### src/rtl/vectored_interrupt_controller_pkg.sv
// Shared types for the vectored interrupt controller and the CSR unit.
package CSR_UnitTypes;

  typedef enum logic [1:0] {
    IDLE   = 2'd0,
    DRAIN  = 2'd1,
    FIRE   = 2'd2,
    SETTLE = 2'd3
  } IntCtrlState;

  localparam logic MTVEC_VECTORED = 1'b1;

endpackage

### src/rtl/interrupt_priority_encoder.sv
// Fixed-priority encoder: the lowest set bit of reqVec wins.
module interrupt_priority_encoder #(
  parameter int NUM_SOURCES = 8,
  localparam int IW = (NUM_SOURCES > 1) ? $clog2(NUM_SOURCES) : 1
) (
  input  logic [NUM_SOURCES-1:0] reqVec,
  output logic                   found,
  output logic [IW-1:0]          index
);

  // Scan high to low so the last hit (lowest index) overrides.
  always_comb begin
    found = 1'b0;
    index = '0;
    for (int i = NUM_SOURCES - 1; i >= 0; i--) begin
      if (reqVec[i]) begin
        found = 1'b1;
        index = IW'(i);
      end
    end
  end

endmodule

### src/rtl/vectored_interrupt_controller.sv
// Multi-source interrupt arbiter with a drain/fire sequence toward NextPC and the CSR unit.
// state  | meaning
// IDLE   | no enabled request; fetch runs
// DRAIN  | fetch stalled, waiting for empty pipeline and idle recovery manager
// FIRE   | one-cycle trigger with latched code, mepc and target
// SETTLE | one cycle for the CSR unit to drop MIE
module vectored_interrupt_controller
  import CSR_UnitTypes::*;
#(
  parameter int                     NUM_SOURCES   = 8,
  parameter int                     CODE_WIDTH    = 5,
  parameter int                     PC_WIDTH      = 32,
  parameter logic [NUM_SOURCES-1:0] EDGE_MASK     = '0,
  parameter int                     DRAIN_TIMEOUT = 1023
) (
  input  logic                              clk,
  input  logic                              rst,
  input  logic                              globalEnable,
  input  logic [NUM_SOURCES-1:0]            srcIn,
  input  logic [NUM_SOURCES-1:0]            srcEnable,
  input  logic [NUM_SOURCES*CODE_WIDTH-1:0] srcCode,
  input  logic [NUM_SOURCES-1:0]            srcClear,
  input  logic [PC_WIDTH-1:0]               mtvecBase,
  input  logic                              mtvecVectored,
  input  logic                              pipelineEmpty,
  input  logic                              recoveryBusy,
  input  logic [PC_WIDTH-1:0]               currentPC,
  output logic                              fetchStall,
  output logic                              triggerInterrupt,
  output logic [CODE_WIDTH-1:0]             interruptCode,
  output logic [PC_WIDTH-1:0]               interruptRetAddr,
  output logic [PC_WIDTH-1:0]               interruptTargetAddr,
  output logic [NUM_SOURCES-1:0]            pendingOut,
  output logic                              drainTimeout
);

  localparam int IW = (NUM_SOURCES > 1) ? $clog2(NUM_SOURCES) : 1;
  localparam int CW = $clog2(DRAIN_TIMEOUT + 1);
  localparam logic [CW-1:0] COUNT_MAX  = CW'(DRAIN_TIMEOUT);
  localparam logic [CW-1:0] COUNT_LAST = CW'(DRAIN_TIMEOUT - 1);

  IntCtrlState state, stateNext;

  logic [NUM_SOURCES-1:0] srcPrev, pendingEdge, pending, enPending, risen, clearMask;
  logic                   found, req, drainReady;
  logic [IW-1:0]          winIdx, firedIdx;
  logic [CODE_WIDTH-1:0]  winCode;
  logic [PC_WIDTH-1:0]    trapBase, vecOffset, targetAddr;
  logic [CW-1:0]          counter;

  assign pending    = (pendingEdge & EDGE_MASK) | (srcIn & ~EDGE_MASK);
  assign enPending  = pending & srcEnable;
  assign risen      = srcIn & ~srcPrev & EDGE_MASK;
  assign req        = globalEnable & found;
  assign drainReady = pipelineEmpty & ~recoveryBusy;
  assign pendingOut = pending;

  interrupt_priority_encoder #(.NUM_SOURCES(NUM_SOURCES)) uEncoder (
    .reqVec (enPending),
    .found  (found),
    .index  (winIdx)
  );

  always_comb begin
    winCode = '0;
    for (int i = 0; i < NUM_SOURCES; i++) begin
      if (winIdx == IW'(i)) winCode = srcCode[i*CODE_WIDTH +: CODE_WIDTH];
    end
  end

  assign trapBase   = {mtvecBase[PC_WIDTH-1:2], 2'b00};
  assign vecOffset  = PC_WIDTH'({winCode, 2'b00});
  assign targetAddr = (mtvecVectored == MTVEC_VECTORED) ? trapBase + vecOffset : trapBase;

  // A new rising edge in the same cycle as a clear keeps the bit set.
  always_comb begin
    clearMask = srcClear;
    if (state == FIRE) clearMask[firedIdx] = 1'b1;
  end

  always_comb begin
    stateNext = state;
    case (state)
      IDLE:   if (req) stateNext = DRAIN;
      DRAIN: begin
        if (!req)            stateNext = IDLE;
        else if (drainReady) stateNext = FIRE;
      end
      FIRE:   stateNext = SETTLE;
      SETTLE: stateNext = IDLE;
      default: stateNext = IDLE;
    endcase
  end

  assign fetchStall       = (state != IDLE);
  assign triggerInterrupt = (state == FIRE);

  always_ff @(posedge clk or negedge rst) begin
    if (!rst) begin
      state               <= IDLE;
      srcPrev             <= '0;
      pendingEdge         <= '0;
      counter             <= '0;
      drainTimeout        <= 1'b0;
      firedIdx            <= '0;
      interruptCode       <= '0;
      interruptRetAddr    <= '0;
      interruptTargetAddr <= '0;
    end else begin
      state        <= stateNext;
      srcPrev      <= srcIn;
      pendingEdge  <= ((pendingEdge & ~clearMask) | risen) & EDGE_MASK;
      drainTimeout <= 1'b0;
      if (state == IDLE && req) counter <= '0;
      if (state == DRAIN && req) begin
        if (drainReady) begin
          firedIdx            <= winIdx;
          interruptCode       <= winCode;
          interruptRetAddr    <= currentPC;
          interruptTargetAddr <= targetAddr;
        end else begin
          if (counter != COUNT_MAX) counter <= counter + 1'b1;
          drainTimeout <= (counter == COUNT_LAST);
        end
      end
    end
  end

endmodule

### config.mk
export PLATFORM = asap7
export DESIGN_NAME = vectored_interrupt_controller
export DESIGN_NICKNAME = d
export VERILOG_FILES = /design/src/rtl/vectored_interrupt_controller_pkg.sv /design/src/rtl/interrupt_priority_encoder.sv /design/src/rtl/vectored_interrupt_controller.sv
export SDC_FILE = /design/constraint.sdc
export NUM_CORES = 1
export LEC_CHECK = 0
export BUFFER_PORTS_ARGS = -buffer_cell BUFx2_ASAP7_75t_R
export CAP_MARGIN = 20
export CORE_UTILIZATION = 49
export CORNER = WC
export CTS_BUF_LIST = BUFx4_ASAP7_75t_R BUFx8_ASAP7_75t_R
export DETAILED_ROUTE_END_ITERATION = 10
export PLACE_DENSITY_LB_ADDON = 0.08
export SYNTH_ARGS = -nofsm -noshare
export SYNTH_HDL_FRONTEND = slang
export SYNTH_SLANG_ARGS = --single-unit
### constraint.sdc
# times in ps, capacitances in fF
create_clock -name clk -period 1000 [get_ports clk]
set_input_delay 200 -clock clk [delete_from_list [all_inputs] [get_ports clk]]
set_output_delay 200 -clock clk [all_outputs]
set_load 1 [all_outputs]
-- Word-level counts from Yosys, hierarchy flattened
Cells that the tools add are included.
- output and inout port bits: 80
- flip-flop bits (word level): 82
- bits of input ports: 134
- muxes and demuxes: 35
- eq/ne operators: 14
- $add $sub $neg: 2
- reductions and logical operators: 7
- bitwise gates (word level): 4
- operator list (cell ; number):
    two-way mux 10 bit ; 4
    two-way mux 5 bit ; 8
    adder 32 x 7 -> 32 bit ; 1
    two-way mux 32 bit ; 1
    two-way mux 3 bit ; 8
    equality test 3 bit, second input constant ; 4
    adder 10 x 1 -> 10 bit, second input constant ; 1
    equality test 10 bit, second input constant ; 1
    two-way mux 1 bit ; 10
    inequality test 10 bit, second input constant ; 1
    AND 8 bit ; 1
    case mux 2 bit (4 select lines) ; 1
    equality test 3 x 2 -> 1 bit, second input constant ; 2
    two-way mux 2 bit ; 3
    equality test 2 bit, second input constant ; 2
    AND reduction 2 bit ; 2
    equality test 3 x 1 -> 1 bit, second input constant ; 1
    logical NOT 3 bit ; 1
    inequality test 3 bit, second input constant ; 1
    AND 1 bit ; 2
    equality test 2 x 1 -> 1 bit, second input constant ; 1
    logical AND 1 bit ; 2
    logical NOT 2 bit ; 1
    inequality test 2 bit, second input constant ; 1
    other kinds (2) ; 2

-- Depth between registers and ports, before layout
Gate-level depths: netlist of the first run.
- depth in word-level cells: 20
- mapped depth: 15
- depth with buffers taken out: 13

-- By module
A second synthesis of the first run with hierarchy kept.
- cells, all modules: 608
- area total of the unflattened synthesis: 80.248 µm²
- by module, submodules not included (module ; instances ; cells each ; area an instance (µm²) ; sequential area each (µm²)):
    vectored_interrupt_controller ; 1 ; 590 ; 78.732 ; 30.326
    interrupt_priority_encoder ; 1 ; 18 ; 1.516 ; 0.000

-- Worst setup path before layout of the first run
OpenSTA, ideal clock, no wires.
- path type: input to register
- start: input srcIn[6]
- end: register interruptTargetAddr[10]
- cell stages on the path: 15
- buffers on the path: 2
- setup time: 11.2 ps
- data arrival time: 876.6 ps
- setup slack: 112.2 ps
- cell sequence: AO22x1 > OA211x2 > BUFx6f > AND2x2 > AO21x1 > AO22x1 > OA31x2 > FAx1 > INVx1 > AO221x1 > AND5x1 > OR4x1 > OR3x1 > OA211x2 > BUFx2
- word-level cells in the longest chain between the ends: 19
- elaborated cells on any way between the ends: 36
- those cells by class: add/sub: 1; eq/ne: 7; mux: 23; bitwise: 2; reduce/logical: 3
- RTL lines (element ; line ; source):
    start, declared ; vectored_interrupt_controller.sv:19 ; input logic [NUM_SOURCES-1:0] srcIn,
    AND 8 bit (*) ; vectored_interrupt_controller.sv:52 ; assign enPending = pending & srcEnable;
    two-way mux 3 bit (7 in series) ; interrupt_priority_encoder.sv:16 ; if (reqVec[i]) begin
    logical NOT 3 bit ; vectored_interrupt_controller.sv:67 ; if (winIdx == IW'(i)) winCode = srcCode[i*CODE_WIDTH +: CODE_WIDTH];
    two-way mux 5 bit (8 in series) ; vectored_interrupt_controller.sv:67 ;
    adder 32 x 7 -> 32 bit ; vectored_interrupt_controller.sv:73 ; assign targetAddr = (mtvecVectored == MTVEC_VECTORED) ? trapBase + vecOffset : trapBase;
    two-way mux 32 bit ; vectored_interrupt_controller.sv:73 ;
    end signal, assigned ; vectored_interrupt_controller.sv:120 ; interruptTargetAddr <= targetAddr;
    end, declared ; vectored_interrupt_controller.sv:32 ; output logic [PC_WIDTH-1:0] interruptTargetAddr,
Every way passes the cells marked *; elsewhere a longest branch is shown, timed or not.
A chain may end at the register's enable or synchronous reset.

-- Worst setup path after layout of the first run
- start: input srcIn[5]
- end: register interruptTargetAddr[10]
- word-level cells in the longest chain between the ends: 18
- elaborated cells on any way between the ends: 34
- those cells by class: add/sub: 1; eq/ne: 7; mux: 21; bitwise: 2; reduce/logical: 3
- RTL lines (element ; line):
    AND 8 bit (*) ; vectored_interrupt_controller.sv:52
    two-way mux 3 bit (6 in series) ; interrupt_priority_encoder.sv:16
    logical NOT 3 bit ; vectored_interrupt_controller.sv:67
    two-way mux 5 bit (8 in series) ; vectored_interrupt_controller.sv:67
    adder 32 x 7 -> 32 bit ; vectored_interrupt_controller.sv:73
    two-way mux 32 bit ; vectored_interrupt_controller.sv:73
Marked as above.

==> results.cfg, run 1 <==
[critical_path]
r2r_start = counter[1]$_DFF_PN0_
r2r_slack_ps = 433
rr_worst_depth = 8
crit_type = input port to flip-flop
cp_data_arrival_time_ps = 912
worstSetupEndpoint = interruptTargetAddr[10]$_DFFE_PN0P_
crit_fanout = 12
cp-end-kind = flip-flop
timing.rr.end = counter[7]$_DFF_PN0_
crit_path_start = srcIn[5]
cp.required_ps = 1085
cp-start-kind = input port

[sta]
fmax_mhz = 1209
slew_headroom_pct = 19.77
finClkSkew_ps = 6.924
finalHoldViolations = 0
min_period_over_period_pct = 82.71
fin_crit_ps = 827.1
setup_tns_ps = 0
setup_violations = 0
rsz0062_at_grt = no
worst_slew_pin_slew_ps = 256.7
slew_viol_final = 0

[detailed_routing]
viasPerCell = 6.871
route.detailed.drc = 0
dr_wl_m4_um = 220
wl_m2_um = 692
wl_per_cell_um = 1.909
ant_nets = 0
vias = 6802
drt_iter0_markers = 189
firstDrtPassIters = 4
wl_um = 1890
route.m3.wl_um = 854

[power_and_ir_drop]
finalPower_uw = 335.1
p_leak_nw = 987.9
p_per_area_nw_per_um2 = 3307
vdd_drop_max_mv = 0.8507

[floorplanning]
die_w_um = 14.94
rows = 47
start_util_pct = 50.08
num_io_pins = 214
core-area_sq_um = 163.8
die_area_sq_um = 223.1
dieHeight_um = 14.94

[global_route]
grt_pass1_vias = 6524
grt_pass1_wl_um = 3058
grt_overflow_total = 0
grt_max_degree = 65
grt_use_total_pct = 10.34

[clock_tree]
cts_tree = built
cts_setup_buffers = 0
clkTransAtPathRegs_ps = 38
cts_buffers = 9
cts-root-buf = BUFx4
hold_buffers = 0
cts-htree-levels = 3
clock_latency_ps = 95
cts_max_path_buffers = 2
postCtsResizedCells = 0
cts.sinks = 80

[job]
drv_cap = 0

[synthesis]
ys_warn_count = 1
synth.distinct_cells = 42
synth_xor_area_share_pct = 1.564
synthSimpleGateAreaFrac_pct = 25.31
synthAdderAreaFrac_pct = 0.5688
synth_compound_area_share_pct = 25.58
ys_seq_area_share_pct = 36.97
synth_area_sq_um = 82.03
avgSynthCellArea_sq_um = 0.1294
synthArstFlopShare_pct = 100.0
synthCells = 634
ys_ff_latch = 80
synth_comb_area_leader = compound AO/OA/AOI/OAI gates
synth-main-ff-cell = DFFASRHQNx1

[placement]
gp_congestion = 0.5785
dpl.hpwl_um = 1520
numPortBuffers = 201
post_dp_cell_area_sq_um = 99.90

[finish]
regArea_sq_um = 30.33
final_design_area_no_fill_sq_um = 101.3
finalNetCount = 1027
final_common_cell = BUFx2
mostFrequentLayoutCells = BUFx2, INVx1, DFFASRHQNx1, TIEHIx1, AND2x2
drive_gt1_share_pct = 41.96
syn2layout_area_growth_pct = 23.53
multiInputGateArea_sq_um = 43.49
n_antenna_cell = 0
num-fill-cells = 934

[min_path]
hold_path_class = flip-flop to flip-flop

[run_status]
outcome = complete, no violations
## flip-flops by register name, indices dropped and copies added, names as in the netlist
signal and cells:
counter 10, interruptCode 5, interruptRetAddr 32, state 2, drainTimeout 1, interruptTargetAddr 30
## logic make-up after synthesis
group | Yosys count
xor+xnor | 8
flops | 80
simple gates | 223
buf+inv | 144
fa+ha+maj | 3
compound gates | 174
other cells | 2
## Yosys cell counts, drive strengths merged (6+ instances only)
cell type	instances	area (sq um)
AOI21	6	0.6998
AOI22	6	0.8748
AO221	6	0.8894
NAND2	24	2.100
OR4	10	1.021
INV	103	4.505
OA21	25	2.552
AO22	8	1.079
AND5	10	1.166
OA211	22	2.566
AND2	62	5.424
DFFASRHQN	80	30.33
AND3	36	3.149
BUF	41	3.616
AOI211	16	2.799
OAI21	11	1.283
OA31	7	1.531
OR3	27	2.362
AO21	59	5.161
OR2	20	1.750
AND4	23	2.362
## worst min-delay path by stage
stage,start,to,cells past startpoint
6_report,interruptCode[3]$_DFFE_PN0P_,interruptCode[3]$_DFFE_PN0P_,1
3_5_place_dp,interruptCode[3]$_DFFE_PN0P_,interruptCode[3]$_DFFE_PN0P_,1
5_1_grt,interruptCode[3]$_DFFE_PN0P_,interruptCode[3]$_DFFE_PN0P_,1
3_3_place_gp,interruptCode[3]$_DFFE_PN0P_,interruptCode[3]$_DFFE_PN0P_,1
2_1_floorplan,interruptCode[3]$_DFFE_PN0P_,interruptCode[3]$_DFFE_PN0P_,1
4_1_cts,interruptCode[3]$_DFFE_PN0P_,interruptCode[3]$_DFFE_PN0P_,1
## area by class of cell
| type | count | area share [%] |
|---|---|---|
| multi-input cells | 408 | 42.92 |
| well taps | 94 | 2.705 |
| inverters | 103 | 4.446 |
| tie cells | 82 | 3.540 |
| clock buffers | 10 | 1.007 |
| flip-flops and latches | 80 | 29.93 |
| repair buffers | 208 | 15.05 |
| clock inverters | 5 | 0.4029 |
## metal layers
metal  up-vias  GRT usage (%)  part of all wire, %
M3         518          19.02                   45
M7           -              0                    0
M6           0              0                    0
M2        3549          23.58                   37
M5           0          4.584                  6.5
M1        2618              -                    -
M4         117          3.914                   12
## worst max-delay path: stages
cell     delay, ps
BUFx2           34
AO22x1          51
OA211x2         77
AND2x2          44
AO21x1          32
AO221x1         46
AO21x1          51
FAx1            52
INVx1           31
AO221x1         59
AND5x1          42
OR4x1           80
OR3x1           52
OA211x2         57
## through the flow
step / util [%] / worst slack [ps] / hold WS [ps] / std cells
3_3_place_gp: 61.00 / 85.63 / 83.10 / 975
3_5_place_dp: 61.00 / 80.29 / 83.87 / 975
4_1_cts: 61.87 / 179.8 / 83.39 / 990
5_1_grt: 61.87 / 161.0 / 86.00 / 990
6_report: 61.87 / 172.9 / 83.79 / 990
2_1_floorplan: - / 112.2 / 79.04 / 714
## report_power, final
group          internal [mW]  total, mW  switching (mW)
clock                 0.0159     0.0413          0.0254
sequential             0.119      0.132          0.0131
combinational         0.0867      0.162          0.0744
total                  0.221      0.335           0.113
Note: power is estimated with default switching activity, not from simulation.
==> inputs of run 2 (changes only) <==
- clock period: 1000 -> 815 ps (I/O delays scaled with it)
==> results.cfg, run 2 (synthesized netlist as in run 1, its figures left out) <==
[sta]
setup_violations = 0
finalHoldViolations = 0
whs_ps = 83.07
fmax_mhz = 1327
min_period_over_period_pct = 92.49
finClkSkew_ps = 6.422
fin_crit_ps = 753.8
worst_slew_pin_slew_ps = 257.4
slew_viol_final = 0
setup_tns_ps = 0
slew_headroom_pct = 19.57
rsz0062_at_grt = no

[clock_tree]
postCtsResizedCells = 0
clock_latency_ps = 92
cts_buffers = 9
cts_max_path_buffers = 2
cts-htree-levels = 3
cts-root-buf = BUFx4
clkTransAtPathRegs_ps = 38
cts.sinks = 80
hold_buffers = 0
cts_setup_buffers = 0
cts_tree = built

[detailed_routing]
vias = 7074
drt_iter0_markers = 222
viasPerCell = 6.795
firstDrtPassIters = 4
wl_per_cell_um = 1.878
route.m3.wl_um = 924
wl_um = 1955
ant_nets = 0
route.detailed.drc = 0
wl_m2_um = 703
dr_wl_m4_um = 223

[placement]
numPortBuffers = 201
dp.cells = 1025
post_dp_cell_area_sq_um = 103.7
dpl.hpwl_um = 1587
gp_congestion = 0.5867

[job]
drv_cap = 0

[finish]
post-route-util_pct = 64.27
final_common_cell = BUFx2
drive_gt1_share_pct = 45.20
reg_top3 = interruptRetAddr x32, interruptTargetAddr x30, counter x10
largest_reg_flops = 32
n_antenna_cell = 0
finalNetCount = 1077
syn2layout_area_growth_pct = 28.32
final_cell_count_no_fill = 1041
regMostFlops = interruptRetAddr
mostFrequentLayoutCells = BUFx2, INVx1, DFFASRHQNx1, TIEHIx1, AND2x2
final_design_area_no_fill_sq_um = 105.3

[power_and_ir_drop]
vdd_drop_max_mv = 1.153
p_leak_nw = 1055
combPwrFrac_pct = 48.8
switching_power_uw = 140.2
p_sw_share_pct = 33.47
power_frac_seq_pct = 38.7
clockPowerShare_pct = 12.5
p_int_uw = 277.6
p_per_area_nw_per_um2 = 3979

[floorplanning]
core-area_sq_um = 163.8
rows = 47
die_area_sq_um = 223.1
start_util_pct = 50.08
dieHeight_um = 14.94
die_w_um = 14.94
num_io_pins = 214

[critical_path]
crit_type = input port to flip-flop
cp_data_arrival_time_ps = 835
cp.required_ps = 896
cp-start-kind = input port
cp-end-kind = flip-flop
crit_fanout = 7
r2r_slack_ps = 236

[global_route]
grt_pass1_vias = 6757
grt_max_degree = 57
grt_pass1_wl_um = 3129
grt_use_total_pct = 10.54
grt_overflow_total = 0

[min_path]
hold_path_class = flip-flop to flip-flop

[run_status]
outcome = complete, no violations
-- run 2: final cells by class --
| type | instances | area (sq um) |
|---|---|---|
| Fill cell | 886 | 58.52 |
| Timing Repair Buffer | 258 | 19.07 |
| Clock inverter | 5 | 0.3937 |
| Tap cell | 94 | 2.741 |
| Multi-Input combinational cell | 408 | 43.51 |
| Clock buffer | 11 | 1.123 |
| Inverter | 103 | 4.505 |
| Sequential cell | 80 | 30.33 |
| Tie cell | 82 | 3.587 |
-- run 2: worst paths after layout --
kind / startpoint / to / depth (start not counted)
max in group asynchronous: rst / interruptTargetAddr[27]$_DFFE_PN0P_ / 2
max: srcIn[6] / interruptTargetAddr[22]$_DFFE_PN0P_ / 14
min reg2reg: interruptCode[3]$_DFFE_PN0P_ / interruptCode[3]$_DFFE_PN0P_ / 1
min in group asynchronous: rst / interruptRetAddr[28]$_DFFE_PN0P_ / 1
max reg2reg: counter[1]$_DFF_PN0_ / counter[7]$_DFF_PN0_ / 8
min: interruptCode[3]$_DFFE_PN0P_ / interruptCode[3]$_DFFE_PN0P_ / 1
-- run 2: power by group through the flow --
stage | Sequential (mW) | Combinational, mW | Clock [mW]
floorplan | 0.162 | 0.135 | 0
global placement | 0.164 | 0.203 | 0
detailed placement | 0.165 | 0.205 | 0
finish | 0.162 | 0.205 | 0.0524
CTS | 0.162 | 0.206 | 0.0535
global route | 0.164 | 0.216 | 0.0566
-- run 2: stage by stage --
| step | power [mW] | setup slack (ps) |
|---|---|---|
| 6_report | 0.4188 | 61.23 |
| 4_1_cts | 0.4217 | 68.15 |
| 5_1_grt | 0.4365 | 52.08 |
| 3_5_place_dp | 0.3697 | -30.01 |
| 3_3_place_gp | 0.3667 | -21.45 |
| 2_1_floorplan | 0.2978 | -34.50 |
-- run 2: worst max-delay path, cell delays in order --
cell and delay, ps:
BUFx2 26, AO22x1 50, OA211x2 64, BUFx2 51, AND3x1 32, OA21x2 38
OA31x2 43, FAx1 45, INVx1 27, AO221x1 59, AND5x1 38, OR4x1 87
OR3x1 54, OA211x2 54
-- run 2: per-layer routing --
metal	up-vias	GRT usage [%]	part of all wire (%)
M4	111	3.896	11
M7	-	0	0
M6	0	0	0
M1	2719	-	-
M3	515	20.81	47
M5	0	3.963	5.3
M2	3729	23.00	36
==> inputs of run 3 (changes only) <==
- CORE_UTILIZATION: 49 -> 54
- clock period: 815 -> 840 ps (I/O delays scaled with it)
==> results.cfg, run 3 (synthesized netlist as in run 1, its figures left out) <==
[run_status]
outcome = complete, no violations

[finish]
regArea_sq_um = 30.33
num-fill-cells = 841
final_common_cell = BUFx2
multiInputGateArea_sq_um = 43.51
regMostFlops = interruptRetAddr
largest_reg_flops = 32
finalNetCount = 1065
post-route-util_pct = 70.10
syn2layout_area_growth_pct = 27.28
n_antenna_cell = 0
reg_top3 = interruptRetAddr x32, interruptTargetAddr x30, counter x10
drive_gt1_share_pct = 44.49
final_design_area_no_fill_sq_um = 104.4
mostFrequentLayoutCells = BUFx2, INVx1, DFFASRHQNx1, TIEHIx1, AND2x2

[placement]
gp_congestion = 0.5784
dpl.hpwl_um = 1520
numPortBuffers = 201
post_dp_cell_area_sq_um = 103.0

[global_route]
grt_pass1_wl_um = 3031
grt_max_degree = 48
grt_pass1_vias = 6689
grt_use_total_pct = 11.11
grt_overflow_total = 0

[sta]
finalHoldViolations = 0
worst_slew_pin_slew_ps = 194.7
fin_crit_ps = 756.7
min_period_over_period_pct = 90.09
slew_viol_final = 0
fmax_mhz = 1322
setup_violations = 0
finClkSkew_ps = 6.131
rsz0062_at_grt = no
slew_headroom_pct = 39.14

[clock_tree]
clkTransAtPathRegs_ps = 37
cts_tree = built
cts-root-buf = BUFx4
clock_latency_ps = 94
postCtsResizedCells = 0
cts_setup_buffers = 0
cts_max_path_buffers = 2
cts.sinks = 80
hold_buffers = 0
cts-htree-levels = 3
cts_buffers = 9

[floorplanning]
dieHeight_um = 14.32
start_util_pct = 55.08
die_area_sq_um = 205.2
core-area_sq_um = 148.9
die_w_um = 14.32
rows = 45
num_io_pins = 214

[critical_path]
cp_data_arrival_time_ps = 840
cp-start-kind = input port
crit_fanout = 6
crit_type = input port to flip-flop
cp.required_ps = 923
cp-end-kind = flip-flop

[power_and_ir_drop]
vdd_drop_max_mv = 0.9845
p_per_area_nw_per_um2 = 3869
p_leak_nw = 1049

[job]
drv_cap = 0

[detailed_routing]
wl_per_cell_um = 1.840
wl_um = 1886
route.detailed.drc = 0
vias = 6899
drt_iter0_markers = 157
viasPerCell = 6.731
firstDrtPassIters = 5
ant_nets = 0

[min_path]
hold_path_class = flip-flop to flip-flop
==> run 3: layer usage <==
metal / track usage [%] / vias up / routed length [um]
M7: 0 / - / 0
M5: 4.484 / 0 / 104
M2: 24.38 / 3610 / 675
M3: 21.27 / 490 / 877
M4: 4.551 / 104 / 228
M6: 0 / 0 / 0
M1: - / 2695 / -
==> run 3: power by group <==
group	switching (mW)	internal, mW	total (mW)
sequential	0.0157	0.141	0.157
clock	0.0301	0.0188	0.0489
combinational	0.0897	0.107	0.198
total	0.136	0.267	0.404
==> run 3: worst paths after layout <==
| path | slack [ps] | from | depth (start not counted) | endpoint |
|---|---|---|---|---|
| max in group asynchronous | 554 | rst | 2 | interruptRetAddr[17]$_DFFE_PN0P_ |
| min | 85 | interruptCode[3]$_DFFE_PN0P_ | 1 | interruptCode[3]$_DFFE_PN0P_ |
| max reg2reg | 273 | counter[1]$_DFF_PN0_ | 8 | counter[7]$_DFF_PN0_ |
| max | 83 | srcIn[6] | 14 | interruptTargetAddr[22]$_DFFE_PN0P_ |
| min in group asynchronous | 100 | rst | 1 | interruptRetAddr[0]$_DFFE_PN0P_ |
| min reg2reg | 85 | interruptCode[3]$_DFFE_PN0P_ | 1 | interruptCode[3]$_DFFE_PN0P_ |
==> run 3: layout make-up <==
class                           count  area share (%)
Multi-Input combinational cell    408           41.67
Sequential cell                    80           29.05
Timing Repair Buffer              246           17.64
Inverter                          103           4.315
Tie cell                           82           3.435
Tap cell                           90           2.514
Clock buffer                       10          0.9775
Clock inverter                      6          0.4050
==> run 3: per-stage QoR <==
stage               cells  hold WS (ps)  TNS, ps  power, mW  worst slack (ps)
CTS                  1025         85.04        0     0.4064             93.67
floorplan             714         79.04   -57.99     0.2889            -14.50
global placement     1009         82.84   -14.06     0.3548            -3.549
detailed placement   1009         85.60   -31.46     0.3577            -8.162
finish               1025         85.31        0     0.4040             83.29
global route         1025         88.99        0     0.4208             70.66
==> run 3: critical path, cell delays in order <==
cell,delay [ps]
BUFx2,28
AO22x1,51
OA211x2,64
AND2x2,37
AO21x1,32
AO221x1,46
AO21x1,45
FAx1,47
INVx1,28
AO221x1,57
AND5x1,37
OR4x1,89
OR3x1,55
OA211x2,54
